The PDK used here is IHP SG13G2 with a modified .lib file: the timing, capacitance and power values were changed, while the .lef, .gds and wire RC files are unchanged. All results below are for the modified .lib, and differ from what the original PDK gives.

**src/rtl/branch_ctrl.sv**
```systemverilog
// branch_ctrl: branch resolution stage feeding the program counter.
//
// Holds the registered ALU flags {N,C,Z}, a loadable table of relative
// branch offsets (2**LW entries of TW+1 bits) and a run/halt FSM. Each
// cycle it tells the PC whether to take a relative jump, by how much, and
// in which direction. Done is high while the program is halted.
//
// Ports:
//   Clk, Reset                - clock, synchronous active-high reset
//   Start                     - program (re)start request
//   Going                     - PC is ticking; qualifies the instruction
//   BrOp[2:0]                 - decoded branch op
//   LutIdx[LW-1:0]            - offset-table index of the instruction
//   FlagWrEn, AluZero/Neg/Carry - flag latch strobe and ALU flags
//   LutWrEn, LutWrAddr, LutWrData - table write port ({dir, magnitude})
//   BranchRelEn, Target, Forward  - relative-jump request to the PC
//   Flags[2:0]                - registered {N,C,Z}
//   Done                      - high while HALTED
//   TakenCount[15:0]          - saturating taken-branch count (optional)
//
// Optional feature: define BRANCH_STATS_EN to add TakenCount.
//
// state   | meaning
// --------+-----------------------------------------------
// IDLE    | waiting for the PC to start ticking
// RUN     | program executing, branches evaluated
// HALTED  | HALT retired, Done high until Start

module branch_ctrl #(
  parameter int LW = 4,
  parameter int TW = 8
) (
  input  logic          Clk,
  input  logic          Reset,
  input  logic          Start,
  input  logic          Going,
  input  logic [2:0]    BrOp,
  input  logic [LW-1:0] LutIdx,
  input  logic          FlagWrEn,
  input  logic          AluZero,
  input  logic          AluNeg,
  input  logic          AluCarry,
  input  logic          LutWrEn,
  input  logic [LW-1:0] LutWrAddr,
  input  logic [TW:0]   LutWrData,
  output logic          BranchRelEn,
  output logic [TW-1:0] Target,
  output logic          Forward,
  output logic [2:0]    Flags,
  output logic          Done
`ifdef BRANCH_STATS_EN
  ,
  output logic [15:0]   TakenCount
`endif
);

  localparam int DEPTH = 1 << LW;

  localparam logic [2:0] OP_ALWAYS = 3'b001;
  localparam logic [2:0] OP_BEQ    = 3'b010;
  localparam logic [2:0] OP_BNE    = 3'b011;
  localparam logic [2:0] OP_BLT    = 3'b100;
  localparam logic [2:0] OP_BCS    = 3'b101;
  localparam logic [2:0] OP_HALT   = 3'b110;

  typedef enum logic [1:0] {
    S_IDLE   = 2'd0,
    S_RUN    = 2'd1,
    S_HALTED = 2'd2
  } state_t;

  state_t      state_q, state_d;
  logic [2:0]  flags_q;   // {N,C,Z}
  logic        done_q;
  logic [TW:0] lut_q [DEPTH];
  logic [TW:0] entry;
  logic        cond;

  always_comb begin
    state_d = state_q;
    case (state_q)
      S_IDLE:   if (Going) state_d = S_RUN;
      S_RUN: begin
        // restart wins over a HALT in the same cycle
        if (Start)                         state_d = S_IDLE;
        else if (Going && BrOp == OP_HALT) state_d = S_HALTED;
      end
      S_HALTED: if (Start) state_d = S_IDLE;
      default:  state_d = S_IDLE;
    endcase
  end

  always_ff @(posedge Clk) begin
    if (Reset) begin
      state_q <= S_IDLE;
      flags_q <= '0;
      done_q  <= 1'b0;
      for (int i = 0; i < DEPTH; i++) lut_q[i] <= '0;
    end else begin
      state_q <= state_d;
      done_q  <= (state_d == S_HALTED);
      if (Start)
        flags_q <= '0;
      else if (FlagWrEn && state_q == S_RUN)
        flags_q <= {AluNeg, AluCarry, AluZero};
      if (LutWrEn) lut_q[LutWrAddr] <= LutWrData;
    end
  end

  // Read uses the registered table and flags, so same-cycle writes are
  // seen one cycle later.
  assign entry   = lut_q[LutIdx];
  assign Target  = entry[TW-1:0];
  assign Forward = entry[TW];

  always_comb begin
    cond = 1'b0;
    case (BrOp)
      OP_ALWAYS: cond = 1'b1;
      OP_BEQ:    cond = flags_q[0];
      OP_BNE:    cond = ~flags_q[0];
      OP_BLT:    cond = flags_q[2];
      OP_BCS:    cond = flags_q[1];
      default:   cond = 1'b0;
    endcase
  end

  // A zero-magnitude jump is dropped so the PC falls through instead of
  // spinning on the same instruction.
  assign BranchRelEn = (state_q == S_RUN) && Going && cond && (entry[TW-1:0] != '0);
  assign Flags       = flags_q;
  assign Done        = done_q;

`ifdef BRANCH_STATS_EN
  logic [15:0] taken_cnt_q;

  always_ff @(posedge Clk) begin
    if (Reset || Start)
      taken_cnt_q <= '0;
    else if (BranchRelEn && taken_cnt_q != 16'hFFFF)
      taken_cnt_q <= taken_cnt_q + 16'd1;
  end

  assign TakenCount = taken_cnt_q;
`endif

endmodule

```
**config.mk**
```make
export PLATFORM = ihp-sg13g2
export DESIGN_NAME = branch_ctrl
export DESIGN_NICKNAME = d
export VERILOG_FILES = /design/src/rtl/branch_ctrl.sv
export SDC_FILE = /design/constraint.sdc
export NUM_CORES = 1
export LEC_CHECK = 0
export CAP_MARGIN = 30
export CORE_MARGIN = 20
export CORE_UTILIZATION = 29
export CTS_BUF_LIST = sg13g2_buf_8 sg13g2_buf_16
export DETAILED_ROUTE_END_ITERATION = 8
export DONT_BUFFER_PORTS = 1
export LIB_FILES = /design/modified/sg13g2_stdcell_typ_1p20V_25C.lib
export SYNTH_ARGS = -nofsm -noshare
export SYNTH_HDL_FRONTEND = slang
export SYNTH_SLANG_ARGS = --single-unit
```
**constraint.sdc**
```tcl
create_clock -name Clk -period 1.4 [get_ports Clk]
set_input_delay 0.28 -clock Clk [delete_from_list [all_inputs] [get_ports Clk]]
set_output_delay 0.28 -clock Clk [all_outputs]
set_load 0.005 [all_outputs]
```
**ihp-sg13g2_excerpts/config.mk**
```make
# From ihp-sg13g2/config.mk (excerpt)
# The design's config.mk overrides what is set with ?=.
export DONT_USE_CELLS += \
sg13g2_lgcp_1 \
sg13g2_sighold \
sg13g2_slgcp_1 \
sg13g2_dfrbp_2
export CORE_MARGIN ?= 17.5
export PLACE_DENSITY ?= 0.65
export MIN_ROUTING_LAYER    ?= Metal2
export MAX_ROUTING_LAYER    ?= Metal5
```
**ihp-sg13g2_excerpts/tech.lef**
```lef
# From ihp-sg13g2/lef/sg13g2_tech.lef (excerpt)
LAYER Metal1
  TYPE ROUTING ;
  DIRECTION HORIZONTAL ;
  PITCH 0.42 ;
  WIDTH 0.16 ;
END Metal1
LAYER Metal2
  TYPE ROUTING ;
  DIRECTION VERTICAL ;
  PITCH 0.48 ;
  WIDTH 0.20 ;
END Metal2
LAYER Metal3
  TYPE ROUTING ;
  DIRECTION HORIZONTAL ;
  PITCH 0.42 ;
  WIDTH 0.20 ;
END Metal3
LAYER Metal4
  TYPE ROUTING ;
  DIRECTION VERTICAL ;
  PITCH 0.48 ;
  WIDTH 0.20 ;
END Metal4
LAYER Metal5
  TYPE ROUTING ;
  DIRECTION HORIZONTAL ;
  PITCH 0.42 ;
  WIDTH 0.20 ;
END Metal5
# From ihp-sg13g2/lef/sg13g2_stdcell.lef (excerpt)
SITE CoreSite
  CLASS CORE ;
  SIZE 0.48 BY 3.78 ;
END CoreSite
```
**ihp-sg13g2_excerpts/setRC.tcl**
```tcl
# From ihp-sg13g2/setRC.tcl (excerpt)
# kohm/um and pF/um, for estimates until the routed wires are extracted.
set_layer_rc -layer Metal2 -resistance 2.53519E-03 -capacitance 1.69121E-04
set_layer_rc -layer Metal3 -resistance 1.54329E-03 -capacitance 1.82832E-04
set_layer_rc -layer Metal4 -resistance 6.31424E-04 -capacitance 1.66454E-04
set_layer_rc -layer Metal5 -resistance 6.84051E-04 -capacitance 8.57431E-05
set_wire_rc -signal -resistance 2.07259E-03 -capacitance 1.73072E-04
set_wire_rc -clock -resistance 2.48603E-03 -capacitance 1.44812E-04
```
**ihp-sg13g2_excerpts/modified/cells.lib**
```liberty
/* Modified .lib (not the original IHP SG13G2 values) */
/* An excerpt, not the whole library; the values are the modified ones that the flow read. It holds,
   for a selection of cell families, the type with the most total area after synthesis of run 1.
   Some cells of the worst setup path after synthesis of run 1 are included. Some of that path's
   arcs have their delay table, with only the index points near the path's slews and loads. Where
   several tables fit an arc's edges, the slowest sets its delay; tables that set no delay on this
   path are left out. The other tables are samples, cut to their first index points. Everything else
   is left out. */
/* /design/modified/sg13g2_stdcell_typ_1p20V_25C.lib (modified) */
library (sg13g2_stdcell_typ_1p20V_25C) {
  delay_model : table_lookup;
  capacitive_load_unit (1,pf);
  leakage_power_unit : "1pW";
  time_unit : "1ns";
  voltage_unit : "1V";
  nom_voltage : 1.2;
  power_lut_template (POWER_7x7ds1) {
    variable_1 : input_transition_time;
    variable_2 : total_output_net_capacitance;
  }
  lu_table_template (TIMING_DELAY_7x7ds1) {
    variable_1 : input_net_transition;
    variable_2 : total_output_net_capacitance;
  }
  power_lut_template (passive_POWER_7x1ds1) {
    variable_1 : input_transition_time;
  }
  cell (sg13g2_a21oi_2) {
    area : 14.5152;
    pin (Y) {
      direction : "output";
      function : "!((A1*A2)+B1)";
      timing () {
        related_pin : "A2";
        timing_sense : negative_unate;
        timing_type : combinational;
        cell_fall (TIMING_DELAY_7x7ds1) {
          index_1 ("0.0966, 0.174");
          index_2 ("0.001, 0.0468, 0.078");
          values ( \
            "0.0714485, 0.182324, 0.249559", \
            "0.0901021, 0.215883, 0.2859" \
          );
        }
      }
    }
    pin (A1) {
      direction : "input";
      capacitance : 0.00453417;
    }
    pin (A2) {
      direction : "input";
      capacitance : 0.00474262;
    }
    pin (B1) {
      direction : "input";
      capacitance : 0.00439929;
    }
  }
  cell (sg13g2_a22oi_1) {
    area : 10.8486;
    cell_leakage_power : 73.5985;
    pin (Y) {
      direction : "output";
      function : "!((A1*A2)+(B1*B2))";
    }
    pin (A1) {
      direction : "input";
      capacitance : 0.00242082;
    }
    pin (A2) {
      direction : "input";
      capacitance : 0.00241464;
    }
    pin (B1) {
      direction : "input";
      capacitance : 0.00236954;
    }
    pin (B2) {
      direction : "input";
      capacitance : 0.002352;
    }
  }
  cell (sg13g2_and2_1) {
    area : 9.072;
    cell_leakage_power : 118.345;
    pin (X) {
      direction : "output";
      function : "(A*B)";
      timing () {
        related_pin : "A";
        timing_sense : positive_unate;
        timing_type : combinational;
        cell_rise (TIMING_DELAY_7x7ds1) {
          index_1 ("0.0186, 0.0966, 0.174");
          index_2 ("0.001, 0.0234");
          values ( \
            "0.0689494, 0.140485", \
            "0.102427, 0.174975", \
            "0.124395, 0.197803" \
          );
        }
      }
    }
    pin (A) {
      direction : "input";
      capacitance : 0.00203405;
    }
    pin (B) {
      direction : "input";
      capacitance : 0.0020289;
    }
  }
  cell (sg13g2_buf_1) {
    area : 7.2576;
    cell_leakage_power : 58.468;
    pin (X) {
      direction : "output";
      function : "A";
    }
    pin (A) {
      direction : "input";
      capacitance : 0.00183335;
    }
  }
  cell (sg13g2_buf_16) {
    area : 45.36;
    pin (X) {
      direction : "output";
      function : "A";
      timing () {
        related_pin : "A";
        timing_sense : positive_unate;
        timing_type : combinational;
        cell_rise (TIMING_DELAY_7x7ds1) {
          index_1 ("0.0186, 0.0966");
          index_2 ("0.001, 0.3744");
          values ( \
            "0.0458951, 0.106552", \
            "0.0767602, 0.138396" \
          );
        }
      }
    }
    pin (A) {
      direction : "input";
      capacitance : 0.0138104;
    }
  }
  cell (sg13g2_dfrbpq_1) {
    area : 48.9888;
    cell_leakage_power : 245.048;
    pin (Q) {
      direction : "output";
      function : "IQ";
      timing () {
        related_pin : "CLK";
        timing_sense : non_unate;
        timing_type : rising_edge;
        cell_rise (TIMING_DELAY_7x7ds1) {
          index_1 ("0.0186, 0.0966, 0.174");
          index_2 ("0.001, 0.0234");
          values ( \
            "0.159438, 0.225987", \
            "0.197761, 0.264896", \
            "0.223943, 0.290955" \
          );
        }
      }
    }
    pin (CLK) {
      direction : "input";
      capacitance : 0.0026035;
      internal_power () {
        rise_power (passive_POWER_7x1ds1) {
          index_1 ("0.0186, 0.0966, 0.174");
          values ( \
            "0.0134771, 0.0130058, 0.013038" \
          );
        }
      }
    }
    pin (D) {
      direction : "input";
      capacitance : 0.00133444;
    }
    pin (RESET_B) {
      direction : "input";
      capacitance : 0.00478146;
    }
    ff (IQ,IQN) {
      clear : "RESET_B'";
      clocked_on : "CLK";
      next_state : "D";
    }
  }
  cell (sg13g2_inv_1) {
    area : 5.4432;
    cell_leakage_power : 35.9118;
    pin (Y) {
      direction : "output";
      function : "!(A)";
      timing () {
        related_pin : "A";
        timing_sense : negative_unate;
        timing_type : combinational;
        cell_rise (TIMING_DELAY_7x7ds1) {
          index_1 ("0.0186, 0.0966, 0.174");
          index_2 ("0.001, 0.0234");
          values ( \
            "0.0191252, 0.0789541", \
            "0.0370451, 0.118462", \
            "0.0459971, 0.149758" \
          );
        }
      }
    }
    pin (A) {
      direction : "input";
      capacitance : 0.0029248;
    }
  }
  cell (sg13g2_mux4_1) {
    area : 38.1024;
    cell_leakage_power : 199.939;
    pin (X) {
      direction : "output";
      function : "(A0*(!S0*!S1))+(A1*(S0*!S1))+(A2*(!S0*S1))+(A3*(S0*S1))";
      timing () {
        related_pin : "S0";
        timing_sense : negative_unate;
        timing_type : combinational;
        when : "(A2 * !A3 * S1)";
        cell_fall (TIMING_DELAY_7x7ds1) {
          index_1 ("0.0186, 0.0966, 0.174");
          index_2 ("0.001, 0.0234");
          values ( \
            "0.138333, 0.195803", \
            "0.166444, 0.223814", \
            "0.184376, 0.241684" \
          );
        }
      }
      internal_power () {
        related_pin : "S1";
        rise_power (POWER_7x7ds1) {
          index_1 ("0.0186, 0.0966, 0.174");
          index_2 ("0.001, 0.0234, 0.039");
          values ( \
            "0.0104111, 0.0108299, 0.0108939", \
            "0.0108218, 0.0113292, 0.0113625", \
            "0.0112025, 0.0115863, 0.0116871" \
          );
        }
      }
    }
    pin (A0) {
      direction : "input";
      capacitance : 0.00250416;
    }
    pin (A1) {
      direction : "input";
      capacitance : 0.00248377;
    }
    pin (A2) {
      direction : "input";
      capacitance : 0.00250295;
    }
    pin (A3) {
      direction : "input";
      capacitance : 0.00255853;
    }
    pin (S0) {
      direction : "input";
      capacitance : 0.0074239;
    }
    pin (S1) {
      direction : "input";
      capacitance : 0.00451624;
    }
  }
  cell (sg13g2_nand2_2) {
    area : 10.8864;
    pin (Y) {
      direction : "output";
      function : "!(A*B)";
      timing () {
        related_pin : "B";
        timing_sense : negative_unate;
        timing_type : combinational;
        cell_fall (TIMING_DELAY_7x7ds1) {
          index_1 ("0.0186, 0.0966");
          index_2 ("0.001, 0.0468, 0.078");
          values ( \
            "0.0291796, 0.115871, 0.173719", \
            "0.0498993, 0.148033, 0.206504" \
          );
        }
      }
    }
    pin (A) {
      direction : "input";
      capacitance : 0.00503246;
    }
    pin (B) {
      direction : "input";
      capacitance : 0.00514182;
    }
  }
  cell (sg13g2_nand2b_1) {
    area : 9.072;
    cell_leakage_power : 57.8781;
    pin (Y) {
      direction : "output";
      function : "!(!A_N*B)";
    }
    pin (A_N) {
      direction : "input";
      capacitance : 0.00201796;
    }
    pin (B) {
      direction : "input";
      capacitance : 0.00272283;
    }
  }
  cell (sg13g2_nor2b_1) {
    area : 9.072;
    cell_leakage_power : 70.3393;
    pin (Y) {
      direction : "output";
      function : "!(A+!B_N)";
    }
    pin (A) {
      direction : "input";
      capacitance : 0.00216338;
    }
    pin (B_N) {
      direction : "input";
      capacitance : 0.00167679;
    }
  }
  cell (sg13g2_nor4_2) {
    area : 21.7728;
    pin (Y) {
      direction : "output";
      function : "!(A+B+C+D)";
      timing () {
        related_pin : "B";
        timing_sense : negative_unate;
        timing_type : combinational;
        cell_rise (TIMING_DELAY_7x7ds1) {
          index_1 ("0.0186, 0.0966");
          index_2 ("0.001, 0.0468");
          values ( \
            "0.109594, 0.392645", \
            "0.135725, 0.420145" \
          );
        }
      }
    }
    pin (A) {
      direction : "input";
      capacitance : 0.00426157;
    }
    pin (B) {
      direction : "input";
      capacitance : 0.0042307;
    }
    pin (C) {
      direction : "input";
      capacitance : 0.00419732;
    }
    pin (D) {
      direction : "input";
      capacitance : 0.00409514;
    }
  }
  cell (sg13g2_o21ai_1) {
    area : 9.072;
    cell_leakage_power : 65.8528;
    pin (Y) {
      direction : "output";
      function : "!((A1+A2)*B1)";
      timing () {
        related_pin : "A1";
        timing_sense : negative_unate;
        timing_type : combinational;
        cell_rise (TIMING_DELAY_7x7ds1) {
          index_1 ("0.0186, 0.0966");
          index_2 ("0.001, 0.0234");
          values ( \
            "0.070852, 0.237045", \
            "0.101069, 0.271394" \
          );
        }
      }
      internal_power () {
        related_pin : "B1";
        rise_power (POWER_7x7ds1) {
          index_1 ("0.0186, 0.0966, 0.174");
          index_2 ("0.001, 0.0234");
          values ( \
            "0.0025029, 0.00326191", \
            "0.00227624, 0.00291308", \
            "0.00249538, 0.00269929" \
          );
        }
      }
    }
    pin (A1) {
      direction : "input";
      capacitance : 0.00279839;
    }
    pin (A2) {
      direction : "input";
      capacitance : 0.0027727;
    }
    pin (B1) {
      direction : "input";
      capacitance : 0.00266399;
    }
  }
  cell (sg13g2_or2_1) {
    area : 9.072;
    cell_leakage_power : 71.2349;
    pin (X) {
      direction : "output";
      function : "(A+B)";
      timing () {
        related_pin : "A";
        timing_sense : positive_unate;
        timing_type : combinational;
        cell_rise (TIMING_DELAY_7x7ds1) {
          index_1 ("0.0186, 0.0966, 0.174");
          index_2 ("0.001, 0.0234");
          values ( \
            "0.0434024, 0.0942026", \
            "0.0720184, 0.123222", \
            "0.0904727, 0.142345" \
          );
        }
      }
    }
    pin (A) {
      direction : "input";
      capacitance : 0.00269094;
    }
    pin (B) {
      direction : "input";
      capacitance : 0.00250386;
    }
  }
  cell (sg13g2_tiehi) {
    area : 7.2576;
    cell_leakage_power : 36.001;
    pin (L_HI) {
      direction : "output";
      function : "1";
    }
  }
}
```
# results with the modified .lib
* After elaboration in Yosys (flattened, before gate mapping)
Memory sizes are Yosys's and may differ from the RTL's.
Index checks and enable logic that the tools add are counted.
** Storage, ports and cells
- Register bits after elaboration :: 6
- Word-level logic and storage cells :: 37
- Output and inout bits :: 14
- Memories kept :: 1
- RAM bits :: 144
** Operators by class
- Equal/unequal tests :: 9
- Bitwise logic cells :: 1
- Muxes and demuxes :: 14
- Reduce and logical (&&, ||, !) cells :: 9
** Memories
- lut_q :: words 16, width 9, read ports 1, clocked after Yosys merged registers in 0, write ports 16, RTL line 75 : logic [TW:0] lut_q [DEPTH];
** Operator list (number)
- 3-bit == test, second input constant :: 3
- 9-bit two-way mux :: 1
- 9-bit OR reduction :: 1
- 2-bit two-way mux :: 4
- 8-bit nonzero test :: 1
- 3-bit by 2-bit == test with 1-bit output, second input constant :: 2
- 1-bit two-way mux :: 6
- 2-bit case mux with 3 select lines :: 1
- 1-bit logical AND :: 5
- 1-bit case mux with 5 select lines :: 1
- 2-bit == test, second input constant :: 2
- 4-bit two-way mux :: 1
- 3-bit by 1-bit == test with 1-bit output, second input constant :: 1
- 2-bit by 1-bit == test with 1-bit output, second input constant :: 1
- 2-bit zero test :: 1
- 2-bit OR reduction :: 1
- 1-bit NOT :: 1

* Logic depth before layout (Yosys ltp)
Gate-level depths: netlist of run 1.
- Depth in word-level cells :: 6
- Gate-level depth with buffers :: 8
- Depth with buffers taken out :: 5

* Worst setup path after synthesis of run 1
OpenSTA, ideal clock, no wires.
- Path type :: input to output
- Start :: input port LutIdx[2]
- End :: output port BranchRelEn
- Required time :: 1.120 ns
- Buffers on the path :: 2
- Stages :: 7
- Arrival time :: 0.923 ns
- Path slack :: 0.197 ns
- Path through :: buf_16 -> buf_16 -> mux4_1 -> a22oi_1 -> nand2_2 -> nor4_2 -> a21oi_2
** On the way
- Cells in the longest elaborated chain, start to end :: 3
** RTL lines
- start, declared :: RTL line 38 : input logic [LW-1:0] LutIdx,
- memory read 16 x 9 bit
- net Target[2] :: RTL line 47 : output logic [TW-1:0] Target,
- 8-bit nonzero test :: RTL line 130 : assign BranchRelEn = (state_q == S_RUN) && Going && cond && (entry[TW-1:0] != '0);
- 1-bit logical AND :: RTL line 130
- end, declared :: RTL line 46 : output logic BranchRelEn,
The timed path passes the listed nets, and every way through them passes these cells.

* Worst setup path in the final report of run 1
- Start :: memory lut_q[3][0] (netlist bit)
- End :: output port BranchRelEn
** On the way
- Cells in the longest elaborated chain, start to end :: 3
** RTL lines (RTL line)
- start, declared :: 75
- memory read 16 x 9 bit
- 8-bit nonzero test :: 130
- 1-bit logical AND :: 130
No other way between the ends.

* Cells and area after synthesis of run 1, for the excerpt's cell types
** Cells by type
- dfrbpq_1 :: number 149, area 7299.3 µm²
- mux4_1 :: number 37, area 1409.8 µm²
- o21ai_1 :: number 91, area 825.6 µm²
- nand2b_1 :: number 90, area 816.5 µm²
- nor2b_1 :: number 63, area 571.5 µm²
- buf_1 :: number 35, area 254.0 µm²
- a22oi_1 :: number 17, area 184.4 µm²
- buf_16 :: number 4, area 181.4 µm²
- and2_1 :: number 11, area 99.8 µm²
- nand2_2 :: number 7, area 76.2 µm²
- nor4_2 :: number 2, area 43.5 µm²
- a21oi_2 :: number 1, area 14.5 µm²
- inv_1 :: number 2, area 10.9 µm²
- or2_1 :: number 1, area 9.1 µm²
- tiehi :: number 1, area 7.3 µm²
- other types (16) :: number 212, area 2491.2 µm²
- total :: number 723, area 14295.0 µm²

* Cell delays on the worst setup path before layout of run 1
OpenSTA, ideal clock, no wires.
** Start of the path
- Path type :: input to output
- Input arrival :: 0.2800 ns
** Arcs
- buf_16 :: arc A->X, edges rise->rise, input slew 0.0000 ns, fanout 9, load capacitance 0.0882 pF, arc delay 0.0526 ns
- buf_16 :: arc A->X, edges rise->rise, input slew 0.0286 ns, fanout 10, load capacitance 0.0885 pF, arc delay 0.0641 ns
- mux4_1 :: arc S0->X, edges rise->fall, input slew 0.0296 ns, fanout 1, load capacitance 0.0023 pF, arc delay 0.1455 ns
- a22oi_1 :: arc B1->Y, edges fall->rise, input slew 0.0258 ns, fanout 1, load capacitance 0.0054 pF, arc delay 0.0891 ns
- nand2_2 :: arc B->Y, edges rise->fall, input slew 0.0890 ns, fanout 2, load capacitance 0.0092 pF, arc delay 0.0654 ns
- nor4_2 :: arc B->Y, edges fall->rise, input slew 0.0447 ns, fanout 1, load capacitance 0.0048 pF, arc delay 0.1419 ns
- a21oi_2 :: arc A2->Y, edges rise->fall, input slew 0.1080 ns, fanout 1, load capacitance 0.0050 pF, arc delay 0.0841 ns
** End of the path
- Arrival time :: 0.9227 ns
- Required time :: 1.1200 ns
- Path slack :: 0.1973 ns

# results with the modified .lib
==> Implementation_results.wiki, run 1 <==
{| class="wikitable"
! Metric !! Value
|-
| Run status || complete, but fails checks
|-
| Violated checks || fanout limit, setup timing
|-
| Synth warn || 1
|-
| Avg Synthesized Cell Area || between 15 and 20 um2
|-
| Pre-CTS setup slack || 38.38 ps
|-
| Sequential element share of the synthesized area || 51.06%
|-
| Area of the die || approximately 69000 um2
|-
| Height of the die || between 200 and 300 um
|-
| Endpoints failing setup || 1
|-
| Syn Inst Count || 723
|-
| Post-route DRC || 0
|-
| RePlAce Congestion || 0.5005
|-
| List of cells traversed by the critical path || mux4_1, a22oi_1, nand2_2, nor4_2, a21oi_2
|-
| Tapcell Cnt || 0
|-
| Post-synth top cells || sg13g2_dfrbpq_1, sg13g2_nand2_1, sg13g2_o21ai_1, sg13g2_nand2b_1, sg13g2_nor2b_1
|-
| Vias in the first global route || 5808
|-
| Number of max-fanout violations in the final report || 1
|-
| Number of different library cells in the post-synthesis netlist || 31
|-
| Total via count after detailed routing || 5453
|-
| Number of nets in the layout || roughly 920
|-
| Metal3 Track Usage GR || 9.017%
|-
| Total clock sinks || 149
|-
| Violation count after the first detailed-route iteration || about 220
|-
| Post-route total power || approximately 12 mW
|-
| Main combinational cell family by area after synthesis || simple AND/OR/NAND/NOR gates
|-
| Post-Synthesis Cell Area || 14300 um2
|-
| Skew-Pair Late Insertion Delay || 270 ps
|-
| Max-cap violations || 0
|-
| Relative area change from synthesis to final layout || 14.47%
|-
| Wire length of the first global-routing pass || 41500 um
|-
| Largest cells by area after synthesis || sg13g2_dfrbpq_1, sg13g2_mux4_1, sg13g2_mux2_1, sg13g2_o21ai_1, sg13g2_nand2b_1
|-
| Class of the most critical setup path || reg2out
|-
| Required arrival time at the worst endpoint || 1120 ps
|-
| Wire length per cell after detailed routing || approximately 30 um
|-
| Cell type contributing the most total cell area after synthesis || sg13g2_dfrbpq_1
|-
| Area fraction in and, or, nand and nor cells after synthesis || 17.67%
|-
| Power Density || between 700 and 800 nW/um2
|-
| Worst slew margin relative to its limit || around four fifths
|-
| Antenna violation net count after detailed routing || 0
|-
| Final global-route overflow total || 0
|-
| Peak clock frequency supported by timing || ~0.7 GHz
|-
| Detailed Routing Iterations Pass 1 || 4
|-
| Share of layout cells above drive strength 1 || 9.181%
|-
| Clock period minus worst slack || between 1000 and 1500 ps
|-
| Initial core utilization || 29.40%
|-
| CTS tree || done
|-
| Synth Flop Type || sg13g2_dfrbpq_1
|-
| Share of the synthesized area in the top cell type || 51.06%
|-
| Worst setup EP type || output pin
|-
| GRT Util Overall || roughly 5.3%
|-
| HPWL after detailed placement || 18650 um
|-
| Most Crowded Layer GR || Metal2
|-
| Count of fill cells added during filler insertion || 3081
|-
| Synth Register Bits || between 100 and 150
|-
| Delay of the slowest cell on the worst path || 220 ps
|-
| Clock tree skew after final layout || ~2.3 ps
|-
| Least setup slack across all paths after layout || -34.51 ps
|-
| Share of the clock period used by the worst path || 102.5%
|-
| Clock edge transition at the registers on the reported setup and hold paths || around 20 ps
|-
| Via-to-Cell Ratio || 6.032
|-
| Max Slew Vio Count || 0
|-
| Number of buffers inserted by port buffering || 0
|-
| Complex-gate fraction of the synthesized area || 7.294%
|-
| Buffers & Inverters on Critical Path || 0
|-
| Htree depth || 5
|-
| Worst hold path type || in2reg
|-
| Most numerous cell in the Yosys netlist || sg13g2_dfrbpq_1
|-
| Worst Tran Pin Value || around 450 ps
|-
| Number of rows in the core area || 58
|-
| Cell type of the slowest stage on the worst timing path || sg13g2_nor4_2
|-
| Width of the die || 262.0 um
|-
| Signal arrival time at the worst endpoint || 1150 ps
|-
| Pin count of the biggest net entering global routing || about 150
|-
| Total core area || 48620 um2
|-
| Number of buffers inserted during clock tree synthesis || 49
|-
| Leakage || between 1000 and 1500 nW
|-
| Count of final hold-check violations || 0
|-
| Clock root buffer || sg13g2_buf_8
|-
| Peak supply drop || 0.01493 V
|-
| XOR/XNOR Fraction of Synth Area || 0%
|-
| Number of antenna repair diodes || 0
|-
| Top delay family on crit path || simple AND/OR/NAND/NOR gates
|-
| Initial antenna violation count || 0
|-
| Kind of start point of the critical path || flip-flop
|-
| GR Layer Usage Metal2 || 12.64%
|-
| Routed wire length || between 20000 and 30000 um
|-
| Multiplexer share of the synthesized area || 17.22%
|-
| Maximum clock path buffer count || 3
|-
| Unrepaired setup endpoints after global routing || yes
|-
| Global routing Metal4 resource utilization || 0%
|-
| Critical path peak fanout || 2
|-
| I/O pin total || 43
|}
final timing paths:
kind	endpoint	slack, ps	from	cells after the start
worst max-delay path	BranchRelEn	-30	lut_q[3][0]$_SDFFCE_PN0P_	5
worst min-delay path	lut_q[13][7]$_SDFFCE_PN0P_	100	LutWrData[7]	2
worst max register to register	Flags[1]$_SDFFE_PP0P_	600	state_q[0]$_SDFF_PP0_	5
worst min register to register	lut_q[12][3]$_SDFFCE_PN0P_	290	lut_q[12][3]$_SDFFCE_PN0P_	2
registers in the layout (all words and copies together) (netlist names):
register	count
lut_q	144
state_q	2
Flags	3
metal layers:
metal,up-vias,wire length (um)
Metal1,2815,-
Metal2,2553,14370
Metal3,82,12530
Metal4,3,496
Metal5,-,10
worst reg2reg max path: cells and delay by family, from the launching register on:
| kind | cells | stage delay (ps) |
|---|---|---|
| DFF | 1 | 200 |
| buffers and inverters | 1 | 50 |
| muxes | 1 | 120 |
| and+or+nand+nor | 3 | 320 |
cells in the final DEF, fill, tap and decap left out:
cell,count
sg13g2_nor4_1,1
sg13g2_a21oi_1,2
sg13g2_and2_1,11
sg13g2_mux4_1,37
sg13g2_nor2b_1,62
sg13g2_a22oi_1,17
sg13g2_nor2_2,1
sg13g2_nand2_2,8
sg13g2_nor3_2,2
sg13g2_nand3b_1,1
sg13g2_buf_2,10
sg13g2_dfrbpq_1,143
sg13g2_tiehi,149
sg13g2_mux2_1,58
sg13g2_nand2b_1,90
sg13g2_buf_1,37
sg13g2_dfrbpq_2,6
sg13g2_nand2b_2,1
sg13g2_nand2_1,96
sg13g2_or2_1,1
sg13g2_nor2_1,7
sg13g2_a21oi_2,1
sg13g2_nor2b_2,3
sg13g2_inv_1,13
sg13g2_buf_16,16
sg13g2_nor4_2,2
sg13g2_nor3_1,2
sg13g2_buf_8,33
sg13g2_nand4_1,1
sg13g2_nand3_1,2
sg13g2_o21ai_1,91
through the flow:
stage	util (%)	instances	hold slack (ps)	setup TNS, ps	cell area, um2
3_5_place_dp	30.39	843	286.3	0	14770
5_1_grt	33.66	904	90.51	-99.42	16360
3_3_place_gp	30.39	843	283.5	0	14770
4_1_cts	33.61	903	83.17	-38.14	16340
6_report	33.66	904	100.9	-34.51	16360
2_1_floorplan	-	871	273.2	0	15370
layout make-up:
cell class              count  area [um2]  area share, %
flip-flops and latches    149        7310          44.67
multi-input cells         497        6038          36.90
clock buffers              49        1504          9.192
tie cells                 149        1081          6.608
repair buffers             47       359.3          2.195
clock inverters            11       59.88         0.3659
inverters                   2       10.89        0.06653
cell families after synthesis:
group,count (synthesis)
AO/OA/AOI/OAI,111
AND/OR/NAND/NOR,291
other,1
multiplexers,95
flip-flops,149
buffers and inverters,76
power by group:
| part | switching (mW) | internal, mW |
|---|---|---|
| sequential | 0.0181 | 7.14 |
| combinational | 0.105 | 0.276 |
| clock | 1.38 | 3.07 |
| total | 1.50 | 10.5 |
what timing repair did:
item	4_1_cts	5_1_grt
setup endpoints to repair	1	1
setup buffers	0	1
pin swaps	0	3
hold buffers	0	0
gates resized for setup	1	7
(Power assumes the default switching activity.)
==> run 2, diff against run 1 <==
--- a/config.mk
+++ b/config.mk
@@ -12,6 +12,7 @@
 export DETAILED_ROUTE_END_ITERATION = 8
 export DONT_BUFFER_PORTS = 1
 export LIB_FILES = /design/modified/sg13g2_stdcell_typ_1p20V_25C.lib
+export PLACE_DENSITY = 0.41
 export SYNTH_ARGS = -nofsm -noshare
 export SYNTH_HDL_FRONTEND = slang
 export SYNTH_SLANG_ARGS = --single-unit
# results with the modified .lib
==> Implementation_results.wiki, run 2 (same netlist as run 1, synthesis figures left out) <==
{| class="wikitable"
! Metric !! Value
|-
| Run status || complete, but fails checks
|-
| Violated checks || fanout limit
|-
| Number of flip-flops under the largest register name || 144 (unchanged)
|-
| Antenna violation net count after detailed routing || 0 (unchanged)
|-
| Critical path peak fanout || 2 (unchanged)
|-
| Total clock sinks || 149 (unchanged)
|-
| RePlAce Congestion || 0.4862 (-2.9%)
|-
| Reg with most FFs || lut_q
|-
| Unrepaired setup endpoints after global routing || yes
|-
| Violation count after the first detailed-route iteration || 187 (-14%)
|-
| Wire length of the first global-routing pass || 42460 um (+2.3%)
|-
| Vias in the first global route || 5670 (-2.4%)
|-
| Reg-to-reg critical path startpoint || state_q[0]$_SDFF_PP0_
|-
| Clock edge transition at the registers on the reported setup and hold paths || 20 ps (about the same)
|-
| Max Slew Vio Count || 0 (unchanged)
|-
| Pin count of the biggest net entering global routing || 149 (unchanged)
|-
| Routed wire length || 28270 um (+3.1%)
|-
| Peak supply drop || 0.02089 V (+40%)
|-
| Initial antenna violation count || 0 (unchanged)
|-
| Post-route DRC || 0 (unchanged)
|-
| Peak clock frequency supported by timing || 0.7178 GHz (+3.0%)
|-
| Smallest hold slack || 103.5 ps (+2.579 ps)
|-
| Tapcell Cnt || 0 (unchanged)
|-
| Clock root buffer || sg13g2_buf_8
|-
| Worst Tran Pin Value || 487.4 ps (+32.73 ps)
|-
| Leading cell types in the layout, fill and taps excluded || sg13g2_tiehi, sg13g2_dfrbpq_1, sg13g2_nand2_1, sg13g2_o21ai_1, sg13g2_nand2b_1
|-
| Class of the most critical setup path || reg2out
|-
| Height of the die || 262.0 um (unchanged)
|-
| Htree depth || 5 (unchanged)
|-
| Area of the die || 68660 um2 (unchanged)
|-
| Depth of the worst hold-timing path || 2 (unchanged)
|-
| Number of buffers inserted by port buffering || 0 (unchanged)
|-
| Number of max-fanout violations in the final report || 1 (unchanged)
|-
| Width of the die || 262.0 um (unchanged)
|-
| I/O pin total || 43 (unchanged)
|-
| End of the critical path || BranchRelEn
|-
| Clock period minus worst slack || 1393 ps (-41.39 ps)
|-
| CTS tree || done
|-
| Clock tree skew after final layout || 1.207 ps (-1.065 ps)
|-
| Number of nets in the layout || 925 (+0.11%)
|-
| Kind of start point of the critical path || flip-flop
|-
| Worst slew margin relative to its limit || 80.56% (-1.3 points)
|-
| Crit path from || lut_q[3][3]$_SDFFCE_PN0P_
|-
| Relative area change from synthesis to final layout || 14.42% (about the same)
|-
| Maximum clock path buffer count || 3 (unchanged)
|-
| Final standard cell utilization of the core || 33.64% (about the same)
|-
| Pre-CTS setup slack || -49.00 ps (-87.37 ps)
|-
| Wire length per cell after detailed routing || 31.23 um (+3.0%)
|-
| Required arrival time at the worst endpoint || 1120 ps (about the same)
|-
| Least setup slack across all paths after layout || 6.882 ps (+41.39 ps)
|-
| GRT Util Overall || 5.545% (+0.22 points)
|-
| Endpoint of the worst-slack reg-to-reg timing path || Flags[2]$_SDFFE_PP0P_
|-
| Worst setup EP type || output pin
|-
| Share of the clock period used by the worst path || 99.51% (-3.0 points)
|-
| Number of rows in the core area || 58 (unchanged)
|-
| CTS Hold Bufs || 0 (unchanged)
|-
| Worst hold path type || in2reg
|-
| Number of antenna repair diodes || 0 (unchanged)
|-
| Register-to-register setup slack || 630 ps (+30 ps)
|-
| Detailed Routing Iterations Pass 1 || 4 (unchanged)
|-
| Initial core utilization || 29.40% (unchanged)
|-
| Multi-input combinational cell area || 6038 um2 (unchanged)
|-
| Cell depth of the worst flop-to-flop path || 5 (unchanged)
|-
| Final global-route overflow total || 0 (unchanged)
|-
| Total via count after detailed routing || 5349 (-1.9%)
|-
| Skew-Pair Late Insertion Delay || 270 ps (about the same)
|-
| Most frequent standard cell in the layout excluding fill and tap cells || sg13g2_tiehi
|-
| Footprint of the flip-flops and latches || 7301 um2 (-0.12%)
|-
| Worst Min Path Start || LutWrData[7]
|-
| Power Density || 733.9 nW/um2 (+0.19%)
|-
| Number of buffers inserted during clock tree synthesis || 49 (unchanged)
|-
| Leakage || 1275 nW (-0.42%)
|-
| Total core area || 48620 um2 (unchanged)
|-
| HPWL after detailed placement || 19350 um (+3.8%)
|-
| Via-to-Cell Ratio || 5.910 (-2.0%)
|-
| Max-cap violations || 0 (unchanged)
|-
| Signal arrival time at the worst endpoint || 1110 ps (-40 ps)
|-
| Count of fill cells added during filler insertion || 3118 (+1.2%)
|-
| Endpoints failing setup || 0 (-1)
|-
| Count of final hold-check violations || 0 (unchanged)
|-
| Share of layout cells above drive strength 1 || 8.287% (-0.89 points)
|}
## run 2: cell count changes in the layout (fill, tap and decap cells not counted), sizes merged
cell / previous run / this run
buf: 96 / 97
## run 2: per-layer routing
layer   track usage [%]  wire length, um
Metal3            9.447            13000
Metal4                0              230
Metal2            13.09            15040
Metal5                0                0
## run 2: worst min path at each step
stage                            endpoint  slack, ps
6_report       lut_q[13][7]$_SDFFCE_PN0P_        100
3_5_place_dp    lut_q[8][7]$_SDFFCE_PN0P_        290
5_1_grt        lut_q[15][7]$_SDFFCE_PN0P_         80
2_1_floorplan  lut_q[13][7]$_SDFFCE_PN0P_        270
3_3_place_gp   lut_q[12][4]$_SDFFCE_PN0P_        280
4_1_cts        lut_q[15][1]$_SDFFCE_PN0P_         80
## run 2: stage by stage
| step | TNS [ps] | cell area [um2] | instances | power, mW |
|---|---|---|---|---|
| 6_report | 0 | 16360 | 905 | 12.00 |
| 5_1_grt | -132.3 | 16360 | 905 | 12.33 |
| 4_1_cts | -60.27 | 16350 | 905 | 12.10 |
| 3_5_place_dp | -49.00 | 14780 | 844 | 7.581 |
| 3_3_place_gp | -54.15 | 14780 | 844 | 7.579 |
| 2_1_floorplan | 0 | 15370 | 871 | 7.643 |
## run 2: critical path: stages, from the launching register on
cell	delay [ps]
sg13g2_dfrbpq_1	200
sg13g2_mux4_1	160
sg13g2_a22oi_1	160
sg13g2_nand2_2	80
sg13g2_nor4_2	150
sg13g2_a21oi_2	100
## run 2: what timing repair did
| item | CTS | global route |
|---|---|---|
| gates resized for setup | 2 | 1 |
| endpoints found under the setup margin | 1 | 5 |
| pin swaps | 2 | 0 |
| setup buffers | 1 | 0 |
## run 2: report_power, final
part           internal [mW]  total, mW  switching, mW
Clock                   3.07       4.47           1.40
Sequential              7.13       7.15         0.0173
Combinational          0.277      0.383          0.106
Total                   10.5       12.0           1.52
## run 2: layout make-up
type / count / share of cell area (%)
clock inverters: 11 / 0.3661
inverters: 2 / 0.06656
multi-input cells: 497 / 36.92
repair buffers: 48 / 2.207
tie cells: 149 / 6.611
flip-flops and latches: 149 / 44.64
clock buffers: 49 / 9.196
